**config.mk**
```make
export PLATFORM = ihp-sg13g2
export DESIGN_NAME = shift_arbiter
export DESIGN_NICKNAME = d
export VERILOG_FILES = /design/src/rtl/shift_pkg.sv /design/src/rtl/shift_arbiter_shifter.sv /design/src/rtl/shift_arbiter.sv
export SDC_FILE = /design/constraint.sdc
export NUM_CORES = 1
export LEC_CHECK = 0
export BUFFER_PORTS_ARGS = -buffer_cell sg13g2_buf_2
export CAP_MARGIN = 25
export CORE_UTILIZATION = 64
export DETAILED_ROUTE_END_ITERATION = 7
export GPL_TIMING_DRIVEN = 1
export PLACE_DENSITY = 0.94
export SLEW_MARGIN = 25
export SYNTH_ARGS = -nofsm -noshare
export SYNTH_HDL_FRONTEND = slang
export SYNTH_HIERARCHICAL = 1
export SYNTH_SLANG_ARGS = --single-unit
```
**constraint.sdc**
```tcl
create_clock -name CLK -period 3.35 [get_ports CLK]
set_input_delay 0.1675 -clock CLK [delete_from_list [all_inputs] [get_ports CLK]]
set_output_delay 0.1675 -clock CLK [all_outputs]
set_load 0.005 [all_outputs]
```
**src/rtl/shift_pkg.sv**
```systemverilog
// Purpose : shared command encodings, requester ids and helpers for the EXE shift path.
// Latency : n/a (types, constants and a pure function only).
// Backpressure: n/a.
package shift_pkg;

  // Shift command encoding. CMD[1] selects sign fill, and any nonzero CMD shifts
  // right, so the spare code 2'b11 behaves exactly like SRA.
  localparam logic [1:0] SHIFT_SLL = 2'b00;
  localparam logic [1:0] SHIFT_SRL = 2'b01;
  localparam logic [1:0] SHIFT_SRA = 2'b10;

  typedef enum logic {
    REQ_ALU    = 1'b0,
    REQ_MULDIV = 1'b1
  } req_id_e;

  // One shift operation as presented by a requester.
  typedef struct packed {
    logic [31:0] din;
    logic [4:0]  shamt;
    logic [1:0]  cmd;
  } shift_op_t;

  // Bit reversal lets a single right-shifting network also perform left shifts.
  function automatic logic [31:0] bit_rev32(input logic [31:0] v);
    logic [31:0] r;
    for (int i = 0; i < 32; i++) begin
      r[i] = v[31-i];
    end
    return r;
  endfunction

endpackage

```
**src/rtl/shift_arbiter_shifter.sv**
```systemverilog
// Purpose : combinational 32-bit barrel shifter (SLL / SRL / SRA).
// Latency : 0 cycles, purely combinational.
// Backpressure: none; the output follows the inputs.
//
// Ports:
//   DIN_SE       [31:0] operand
//   SHIFT_VAL_SE [4:0]  shift amount
//   CMD_SE       [1:0]  command (shift_pkg encoding)
//   DOUT_SE      [31:0] shifted result
module shifter
  import shift_pkg::*;
(
  input  logic [31:0] DIN_SE,
  input  logic [4:0]  SHIFT_VAL_SE,
  input  logic [1:0]  CMD_SE,
  output logic [31:0] DOUT_SE
);

  localparam logic [31:0] ALL_ONES = '1;

  logic        shift_right;
  logic        fill_bit;
  logic [31:0] stage_v;

  // Any nonzero command shifts right. Sign fill is used only when CMD[1] is
  // set. For SLL CMD[1] is 0, so the fill is always zero for left shifts.
  assign shift_right = |CMD_SE;
  assign fill_bit    = CMD_SE[1] & DIN_SE[31];

  // Log shifter: five conditional right-shift stages of 1, 2, 4, 8 and 16
  // bits. A left shift reverses the operand on the way in and on the way out.
  always_comb begin
    stage_v = shift_right ? DIN_SE : bit_rev32(DIN_SE);
    for (int k = 0; k < 5; k++) begin
      if (SHIFT_VAL_SE[k]) begin
        stage_v = (stage_v >> (1 << k)) | (~(ALL_ONES >> (1 << k)) & {32{fill_bit}});
      end
    end
  end

  assign DOUT_SE = shift_right ? stage_v : bit_rev32(stage_v);

endmodule

```
**src/rtl/shift_arbiter.sv**
```systemverilog
// Purpose : shares one barrel shifter between the ALU (req 0) and mul/div (req 1)
//           and holds the result in a one-entry output buffer.
// Latency : 1 cycle. A request accepted at edge N is valid from N+1.
//           Sustains 1 op/cycle while the owner drains.
// Backpressure: a held buffer (owner not ready) blocks all new acceptances.
//           A flush empties a req-0 entry and blocks req-0 requests.
//
// Ports:
//   CLK, RESET_N                  clock, synchronous active-low reset
//   FLUSH_SA                      pipeline flush; kills requester-0 traffic only
//   REQx_VALID/DIN/SHAMT/CMD_SA   requester x operation (hold while READY=0)
//   REQx_READY_SA                 requester x accepted this cycle
//   RESx_VALID_SA                 buffered result belongs to requester x
//   RES_DATA_SA                   buffered shift result (shared)
//   RESx_READY_SA                 requester x consumes the result
module shift_arbiter
  import shift_pkg::*;
#(
  parameter bit FIXED_PRIO = 1'b0
) (
  input  logic        CLK,
  input  logic        RESET_N,
  input  logic        FLUSH_SA,

  input  logic        REQ0_VALID_SA,
  input  logic [31:0] REQ0_DIN_SA,
  input  logic [4:0]  REQ0_SHAMT_SA,
  input  logic [1:0]  REQ0_CMD_SA,
  output logic        REQ0_READY_SA,

  input  logic        REQ1_VALID_SA,
  input  logic [31:0] REQ1_DIN_SA,
  input  logic [4:0]  REQ1_SHAMT_SA,
  input  logic [1:0]  REQ1_CMD_SA,
  output logic        REQ1_READY_SA,

  output logic        RES0_VALID_SA,
  output logic        RES1_VALID_SA,
  output logic [31:0] RES_DATA_SA,
  input  logic        RES0_READY_SA,
  input  logic        RES1_READY_SA
);

  // Output buffer and arbitration state.
  logic        full_q,  full_d;
  req_id_e     owner_q, owner_d;
  logic [31:0] data_q,  data_d;
  req_id_e     last_q,  last_d;

  logic        elig0, elig1, contend;
  logic        grant0, grant1;
  logic        res0_vld, res1_vld;
  logic        drained, flush_kill, free_buf;
  logic        acc0, acc1;

  shift_op_t   op0, op1, op_sel;
  logic [31:0] shift_out;

  assign res0_vld = full_q & (owner_q == REQ_ALU);
  assign res1_vld = full_q & (owner_q == REQ_MULDIV);

  // A requester-0 entry that is flushed does not count as drained, even if
  // RES0_READY is high. This keeps requester 1 out of the flush cycle.
  assign drained    = (res0_vld & RES0_READY_SA & ~FLUSH_SA) | (res1_vld & RES1_READY_SA);
  assign flush_kill = res0_vld & FLUSH_SA;
  assign free_buf   = ~full_q | drained;

  assign elig0   = REQ0_VALID_SA & ~FLUSH_SA;
  assign elig1   = REQ1_VALID_SA;
  assign contend = elig0 & elig1;

  // Round-robin: on contention the requester not recorded in last_q wins.
  // Fixed priority: requester 0 wins whenever it is eligible.
  always_comb begin
    grant0 = 1'b0;
    grant1 = 1'b0;
    if (FIXED_PRIO) begin
      grant0 = elig0;
      grant1 = elig1 & ~elig0;
    end else if (contend) begin
      grant0 = (last_q == REQ_MULDIV);
      grant1 = (last_q == REQ_ALU);
    end else begin
      grant0 = elig0;
      grant1 = elig1;
    end
  end

  assign acc0 = grant0 & free_buf;
  assign acc1 = grant1 & free_buf;

  assign REQ0_READY_SA = acc0;
  assign REQ1_READY_SA = acc1;

  assign op0 = '{din: REQ0_DIN_SA, shamt: REQ0_SHAMT_SA, cmd: REQ0_CMD_SA};
  assign op1 = '{din: REQ1_DIN_SA, shamt: REQ1_SHAMT_SA, cmd: REQ1_CMD_SA};

  // Requester 0 is the default source when nobody is granted. The result is
  // only captured on acceptance, so the idle choice does not matter.
  assign op_sel = grant1 ? op1 : op0;

  shifter u_shifter (
    .DIN_SE       (op_sel.din),
    .SHIFT_VAL_SE (op_sel.shamt),
    .CMD_SE       (op_sel.cmd),
    .DOUT_SE      (shift_out)
  );

  always_comb begin
    full_d  = full_q;
    owner_d = owner_q;
    data_d  = data_q;
    last_d  = last_q;

    if (flush_kill | drained) begin
      full_d = 1'b0;
    end

    // Refill takes priority over drain on the same edge. Acceptance implies
    // free_buf, so it can never coincide with a flush of a held req-0 entry.
    if (acc0 | acc1) begin
      full_d  = 1'b1;
      owner_d = acc1 ? REQ_MULDIV : REQ_ALU;
      data_d  = shift_out;
      // last_q only moves on contended round-robin grants.
      if (!FIXED_PRIO && contend) begin
        last_d = acc1 ? REQ_MULDIV : REQ_ALU;
      end
    end
  end

  always_ff @(posedge CLK) begin
    if (!RESET_N) begin
      full_q  <= 1'b0;
      owner_q <= REQ_ALU;
      data_q  <= '0;
      last_q  <= REQ_MULDIV;
    end else begin
      full_q  <= full_d;
      owner_q <= owner_d;
      data_q  <= data_d;
      last_q  <= last_d;
    end
  end

  assign RES0_VALID_SA = res0_vld;
  assign RES1_VALID_SA = res1_vld;
  assign RES_DATA_SA   = data_q;

endmodule

```
==> results_dict.tcl, run 1 <==
set metrics [dict create \
    status "finished, final reports clean" \
    fillers 635 \
    drcViolationCount 0 \
    skew_ns 0.00423 \
    cp_max_fo 7 \
    wl_per_cell_um 30.4 \
    grt_first_pass_wirelength_mm 38.6 \
    root_buffer "buf_4" \
    ys_seq_elements 35 \
    postSynthCellCount 643 \
    insertion_delay_ns 0.22 \
    seq_power_share 0.377 \
    drtIter0Drc 644 \
    drive_above_1_share 0.167 \
    worstMarginPinSlew_ns 0.479 \
    worstSetupEndpointType "flop" \
    core_mm2 0.0148 \
    combPwrFrac 0.505 \
    final_nets 912 \
    setup_tns_ns 0 \
    clockBufferDepth 2 \
    taps 0 \
    p_sw_uw 564 \
    critPathKind "reg -> reg" \
    initial_core_util 0.650 \
    avgSynthCellArea_um2 15.0 \
    die_w_um 158 \
    numPortBuffers 120 \
    area_growth_pct 15.0 \
    worstPathRequired_ns 3.45 \
    drv_slew 0 \
    final_hold_viol_count 0 \
    rsz0062_at_grt "false" \
    via_per_inst 7.26 \
    sw_frac_of_total 0.327 \
    htreeDepth 3 \
    post-route-min-period_ns 2.81 \
    track_usage 0.135 \
    die_y_um 158 \
    power_uw 1720 \
    cts_resized 0 \
    slew_headroom 0.809 \
    clkTransAtPathRegs_ns 0.04 \
    numCtsBuffers 9 \
    yosys_warnings 4 \
    drtPass1Iterations 5 \
    setup_viol 0 \
    io-pin-count 121 \
    gp_congestion 0.589 \
    syn_area_mm2 0.00963 \
    gr-total-overflow 0 \
    post-route-period-util 0.839 \
    synthFlopType "dfrbpq_1" \
    antenna_found_initial 0 \
    antenna_cells 0 \
    wl_mm 25.2 \
    hold_path_class "in -> reg" \
    clock_sinks 35 \
    cp.arrival_ns 2.91 \
    cp-start-kind "flop" \
    most-common-layout-cells "123 x buf_2, 104 x mux2_1, 81 x and2_1, 69 x buf_1, 50 x mux4_1" \
    grt_max_degree 9 \
    grt_pass1_vias 5602 \
    detail-route-antenna-nets 0 \
    p_leak_uw 0.313 \
    vias 6026 \
    clkPwrFrac 0.118 \
    mostFrequentLayoutCell "buf_2" \
    postCtsHoldBufs 0 \
    ir_worst_vdd_mv 4.22 \
    fmax_ghz 0.356 \
    tritoncts "done" \
    p_per_area_mw_per_mm2 156 \
    placement_rows 32 \
    dieArea_mm2 0.0249 \
    drv_cap 0 \
    synth.distinct_cells 36 \
    postCtsSetupRepairBufs 0 \
    drv_fanout 0 \
    hpwlAfterDp_mm 21.6 \
    ys_seq_area_frac 0.178 \
    internal_power_uw 1160 \
]
[through the flow]
stage               utilization  instance area [µm²]  worst slack, ns  cells  hold WS (ns)
floorplan                     -                 9880             1.13    677         0.314
global placement          0.737                10900            0.641    816         0.337
finish                    0.748                11100            0.539    830         0.200
global route              0.748                11100            0.405    830         0.190
CTS                       0.748                11100            0.603    830         0.187
detailed placement        0.737                10900            0.490    816         0.340
[power groups by stage]
stage	sequential, µW	clock [µW]	combinational (µW)
detailed placement	657	0	850
finish	650	203	872
floorplan	654	0	631
global route	654	229	930
global placement	654	0	808
CTS	650	209	853
[logic make-up (layout without fill, tap and decap cells)]
group,count (synthesis),after routing,share of synthesized area
and+or+nand+nor,234,234,0.210
muxes,154,154,0.394
AOI/OAI and AO/OA,119,119,0.128
buffers and inverters,99,252,0.0874
DFF,35,35,0.178
other,1,35,0.000754
xor gates and xnor gates,1,1,0.00151
[worst max-delay path: stages, from the launching register on]
cell      delay (ns)
dfrbpq_1        0.21
a21o_2          0.15
mux2_1          0.27
nor2_1          0.42
buf_2           0.28
mux4_1          0.26
nand2_1         0.09
a221oi_1        0.36
or2_1           0.16
and4_1          0.18
mux2_1          0.11
and2_1          0.10
mux2_1          0.10
[cell type report]
class                      count  area [µm²]  area share
multi-input combinational    508        7070       0.638
sequential                    35        1710       0.155
timing repair buffer         193        1630       0.147
tie                           35         254      0.0229
inverter                      45         247      0.0223
clock buffer                   9         131      0.0118
clock inverter                 5        27.2     0.00246
[cell usage after synthesis, types with 10 or more instances]
| cell type | instances | area share |
|---|---|---|
| a21oi_1 | 32 | 0.030 |
| a221oi_1 | 14 | 0.021 |
| a22oi_1 | 29 | 0.033 |
| and2_1 | 81 | 0.076 |
| buf_1 | 32 | 0.024 |
| buf_2 | 11 | 0.010 |
| dfrbpq_1 | 35 | 0.18 |
| inv_1 | 44 | 0.025 |
| mux2_1 | 104 | 0.20 |
| mux4_1 | 50 | 0.20 |
| nand2_1 | 41 | 0.031 |
| nand2b_1 | 11 | 0.010 |
| nand3_1 | 14 | 0.013 |
| nor2_1 | 47 | 0.035 |
| o21ai_1 | 37 | 0.035 |
| or2_1 | 10 | 0.0094 |
[worst paths after layout]
kind | endpoint | cells past startpoint | startpoint | slack (ns)
worst max-delay path | RES_DATA_SA[2] | 12 | last_q | 0.54
worst min register to register | owner_q | 2 | owner_q | 0.36
worst max register to register | RES_DATA_SA[2] | 12 | last_q | 0.54
worst min-delay path | full_q | 3 | FLUSH_SA | 0.20
[flip-flops by register name (all words and copies together) (netlist names)]
| name | cells |
|---|---|
| full_q | 1 |
| RES_DATA_SA | 32 |
| last_q | 1 |
| owner_q | 1 |
[layer usage]
metal | global-route usage | routed length (µm)
Metal3 | 0.179 | 9720
Metal4 | 0.0232 | 3700
Metal2 | 0.362 | 11700
Metal5 | 0 | 123
Note: power is estimated with default switching activity, not from simulation.
==> run 2: changes to the inputs <==
CORE_UTILIZATION = 53   (was 64)
PLACE_DENSITY = 0.83   (was 0.94)
clock period = 2.35 ns   (was 3.35 ns; I/O delays follow)
==> results_dict.tcl, run 2 (synthesized netlist as in run 1, its figures left out) <==
set metrics [dict create \
    drive_above_1_share 0.190 \
    multiInputGateArea_mm2 0.00710 \
    cp_max_fo 8 \
    track_usage 0.122 \
    mostFrequentLayoutCell "buf_1" \
    die_w_um 170 \
    root_buffer "buf_4" \
    dieArea_mm2 0.0288 \
    drv_slew 0 \
    grt_max_degree 9 \
    drcViolationCount 0 \
    worstSetupEndpointType "flop" \
    core_mm2 0.0178 \
    cp-start-kind "flop" \
    fin_area_mm2 0.0123 \
    worstMarginPinSlew_ns 0.294 \
    antenna_found_initial 0 \
    post-route-period-util 0.957 \
    p_leak_uw 0.429 \
    detail-route-antenna-nets 0 \
    drtIter0Drc 677 \
    gp_congestion 0.576 \
    fmax_ghz 0.445 \
    post-route-min-period_ns 2.25 \
    gr-total-overflow 0 \
    cp_top_family "multiplexers" \
    hold_path_class "in -> reg" \
    initial_core_util 0.542 \
    tritoncts "done" \
    hpwlAfterDp_mm 22.8 \
    setup_tns_ns 0 \
    final_hold_viol_count 0 \
    antenna_cells 0 \
    setup_viol 0 \
    wl_mm 26.5 \
    numPortBuffers 120 \
    clock_sinks 35 \
    drtPass1Iterations 5 \
    clkTransAtPathRegs_ns 0.04 \
    numCtsBuffers 9 \
    taps 0 \
    slowest_delay_ns 0.28 \
    io-pin-count 121 \
    via_per_inst 6.58 \
    final_nets 1042 \
    crit_chain "a21o_2 -> mux2_1 -> or2_2 -> buf_8 -> buf_2 -> mux4_1 -> buf_1 -> mux4_1 -> nand2_1 -> nand4_1 -> buf_2 -> a22oi_1 -> and2_1 -> mux2_1" \
    clockBufferDepth 2 \
    ir_worst_vdd_mv 3.19 \
    drv_fanout 0 \
    drv_cap 0 \
    critPathKind "reg -> reg" \
    grt_pass1_vias 5946 \
    die_y_um 170 \
    critPathBufInv 4 \
    wl_per_cell_um 27.6 \
    critical_path_depth 14 \
    grt_first_pass_wirelength_mm 40.7 \
    r2r_slack_ns 0.10 \
    p_per_area_mw_per_mm2 214 \
    worstPathRequired_ns 2.45 \
    slew_headroom 0.883 \
    placement_rows 35 \
    largest_reg_flops 32 \
    vias 6318 \
    critPathSlowestCell "mux4_1" \
    r2r_end "RES_DATA_SA[26]" \
    cp.arrival_ns 2.35 \
    area_growth_pct 27.8 \
    critPathCapture "RES_DATA_SA[26]" \
    most-common-layout-cells "167 x buf_1, 140 x buf_2, 99 x mux2_1, 81 x and2_1, 50 x mux4_1" \
    htreeDepth 3 \
    skew_ns 0.00364 \
    cp-startpoint "last_q" \
    placed_area_mm2 0.0120 \
    register_area_mm2 0.00172 \
    insertion_delay_ns 0.22 \
    r2r_cells 14 \
    status "finished, final reports clean" \
    fillers 858 \
    reg2reg_from "last_q" \
]
==> run 2: cell types whose count changed in the layout (fill, tap and decap cells not counted), sizes merged <==
cell / delta
buf: +130
==> run 2: power breakdown <==
group / total [µW] / internal (µW) / switching (µW)
combinational: 1410 / 727 / 684
clock: 293 / 147 / 146
sequential: 926 / 903 / 23.8
total: 2630 / 1780 / 854
==> run 2: routing by layer <==
metal | wire [µm] | part of all wire | track usage | vias to the layer above
Metal2 | 13200 | 0.50 | 0.337 | 2853
Metal5 | 43 | 0.0016 | 0 | -
Metal3 | 10200 | 0.38 | 0.160 | 448
Metal4 | 3100 | 0.12 | 0.0123 | 10
Metal1 | - | - | - | 3007
==> run 2: layout make-up <==
class / instances / area share
Clock buffer: 9 / 0.0106
Sequential cell: 35 / 0.139
Clock inverter: 5 / 0.00221
Multi-Input combinational cell: 508 / 0.577
Timing Repair Buffer: 323 / 0.230
Tie cell: 35 / 0.0206
Inverter: 45 / 0.0201
==> run 2: stage by stage <==
step | std cells | worst slack (ns) | util | total power [µW] | hold WS [ns]
after floorplan | 677 | 0.176 | - | 1830 | 0.279
after global placement | 933 | 0.0641 | 0.673 | 2230 | 0.336
after detailed placement | 933 | -0.0343 | 0.673 | 2290 | 0.350
after CTS | 947 | 0.0126 | 0.682 | 2590 | 0.139
after global routing | 960 | -0.0297 | 0.692 | 2770 | 0.132
final | 960 | 0.102 | 0.692 | 2630 | 0.154
==> run 2: timing repair <==
action	CTS	global route
setup buffers	0	13
endpoints found under the setup margin	0	32
hold buffers	0	0
resized for setup	0	24
==> run 2: worst min-delay path by stage <==
stage,from,end,slack [ns],cells past startpoint
after global placement,owner_q,owner_q,0.34,2
after global routing,FLUSH_SA,full_q,0.13,3
after detailed placement,RES_DATA_SA[12],RES_DATA_SA[12],0.35,1
after CTS,FLUSH_SA,full_q,0.14,3
after floorplan,RES_DATA_SA[0],RES_DATA_SA[0],0.28,0
final,FLUSH_SA,full_q,0.15,3
==> run 2: worst reg2reg max path: cells and delay by family (launching register included) <==
kind / cells / stage delay, ns
AND/OR/NAND/NOR: 4 / 0.44
buffers and inverters: 4 / 0.45
flip-flops: 1 / 0.20
AO/OA/AOI/OAI: 2 / 0.28
multiplexers: 4 / 0.77
==> run 3: changes to the inputs <==
RECOVER_POWER = 25   (was default)
==> results_dict.tcl, run 3 (synthesized netlist as in run 1, its figures left out) <==
set metrics [dict create \
    status "finished, final reports clean" \
    clockBufferDepth 2 \
    initial_core_util 0.542 \
    gp_congestion 0.576 \
    drtPass1Iterations 5 \
    grt_pass1_vias 5946 \
    skew_ns 0.00300 \
    drv_fanout 0 \
    instances_no_fill 960 \
    tritoncts "done" \
    fmax_ghz 0.443 \
    vias 6294 \
    p_leak_uw 0.429 \
    slowest_delay_ns 0.28 \
    r2r_cells 14 \
    wl_per_cell_um 27.6 \
    clkTransAtPathRegs_ns 0.04 \
    antenna_found_initial 0 \
    grt_first_pass_wirelength_mm 40.7 \
    critPathKind "reg -> reg" \
    worstMarginPinSlew_ns 0.277 \
    drtIter0Drc 586 \
    fillers 867 \
    postCtsHoldBufs 0 \
    hpwlAfterDp_mm 22.8 \
    holdPathStages 3 \
    htreeDepth 3 \
    fin_area_mm2 0.0123 \
    via_per_inst 6.56 \
    final_nets 1042 \
    critPathSlowestCell "mux4_1" \
    p_per_area_mw_per_mm2 214 \
    r2r_slack_ns 0.09 \
    area_growth_pct 27.5 \
    drcViolationCount 0 \
    track_usage 0.122 \
    io-pin-count 121 \
    numPortBuffers 120 \
    die_y_um 170 \
    grt_max_degree 9 \
    reg2reg_from "last_q" \
    wl_mm 26.5 \
    root_buffer "buf_4" \
    worstSetupEndpointType "flop" \
    setup_tns_ns 0 \
    placed_area_mm2 0.0120 \
    drv_cap 0 \
    worstPathRequired_ns 2.45 \
    register_area_mm2 0.00172 \
    cp-start-kind "flop" \
    crit_chain "a21o_2 -> mux2_1 -> or2_2 -> buf_8 -> buf_2 -> mux4_1 -> buf_1 -> mux4_1 -> nand2_1 -> nand4_1 -> buf_2 -> a22oi_1 -> and2_1 -> mux2_1" \
    final_hold_viol_count 0 \
    insertion_delay_ns 0.22 \
    placement_rows 35 \
    power_uw 2630 \
    detail-route-antenna-nets 0 \
    taps 0 \
    dieArea_mm2 0.0288 \
    fin_util 0.690 \
    numCtsBuffers 9 \
    cp.arrival_ns 2.36 \
    cp_max_fo 8 \
    post-route-min-period_ns 2.26 \
    hold_path_class "in -> reg" \
    hold_path.startpoint "FLUSH_SA" \
    hold_end "full_q" \
    die_w_um 170 \
    mostFrequentLayoutCell "buf_1" \
    gr-total-overflow 0 \
    multiInputGateArea_mm2 0.00710 \
    post-place-cells 933 \
    largest_reg_flops 32 \
    drive_above_1_share 0.172 \
    post-route-period-util 0.960 \
    r2r_end "RES_DATA_SA[26]" \
    ir_worst_vdd_mv 3.47 \
    antenna_cells 0 \
    core_mm2 0.0178 \
    drv_slew 0 \
    slew_headroom 0.890 \
    clock_sinks 35 \
    setup_viol 0 \
    most-common-layout-cells "184 x buf_1, 123 x buf_2, 99 x mux2_1, 81 x and2_1, 50 x mux4_1" \
]
run 3: critical path: cells and delay by family, from the launching register on:
kind / cells / cell delay (ns)
flops: 1 / 0.20
compound gates: 2 / 0.28
buf+inv: 4 / 0.46
simple gates: 4 / 0.44
mux: 4 / 0.76
run 3: timing repair:
action                                  CTS  global route
endpoints found under the setup margin    0            32
resized for setup                         0            24
setup buffers                             0            13
run 3: layout make-up:
class	count	share of cell area
Multi-Input combinational cell	508	0.578
Timing Repair Buffer	323	0.228
Tie cell	35	0.0207
Inverter	45	0.0201
Sequential cell	35	0.140
Clock inverter	5	0.00222
Clock buffer	9	0.0106
run 3: stage by stage:
| stage | hold WS, ns | setup WS, ns |
|---|---|---|
| global placement | 0.336 | 0.0641 |
| detailed placement | 0.350 | -0.0343 |
| CTS | 0.139 | 0.0126 |
| finish | 0.155 | 0.0948 |
| floorplan | 0.279 | 0.176 |
| global route | 0.132 | -0.0297 |
run 3: metal layers:
layer	wire length, µm	global-route usage	vias to the layer above
Metal1	-	-	3009
Metal3	10200	0.160	452
Metal5	36	0	-
Metal2	13200	0.337	2825
Metal4	3070	0.0123	8
run 3: how the worst max path moves through the flow:
stage / start / end
2_1_floorplan: REQ0_VALID_SA / RES_DATA_SA[3]
3_3_place_gp: REQ0_VALID_SA / RES_DATA_SA[23]
3_5_place_dp: REQ0_VALID_SA / RES_DATA_SA[21]
4_1_cts: last_q / RES_DATA_SA[21]
5_1_grt: last_q / RES_DATA_SA[5]
6_report: last_q / RES_DATA_SA[26]
run 3: power by group:
| group | total (µW) | internal (µW) | switching [µW] |
|---|---|---|---|
| registers | 926 | 903 | 23.2 |
| logic | 1410 | 719 | 687 |
| clock network | 293 | 147 | 146 |
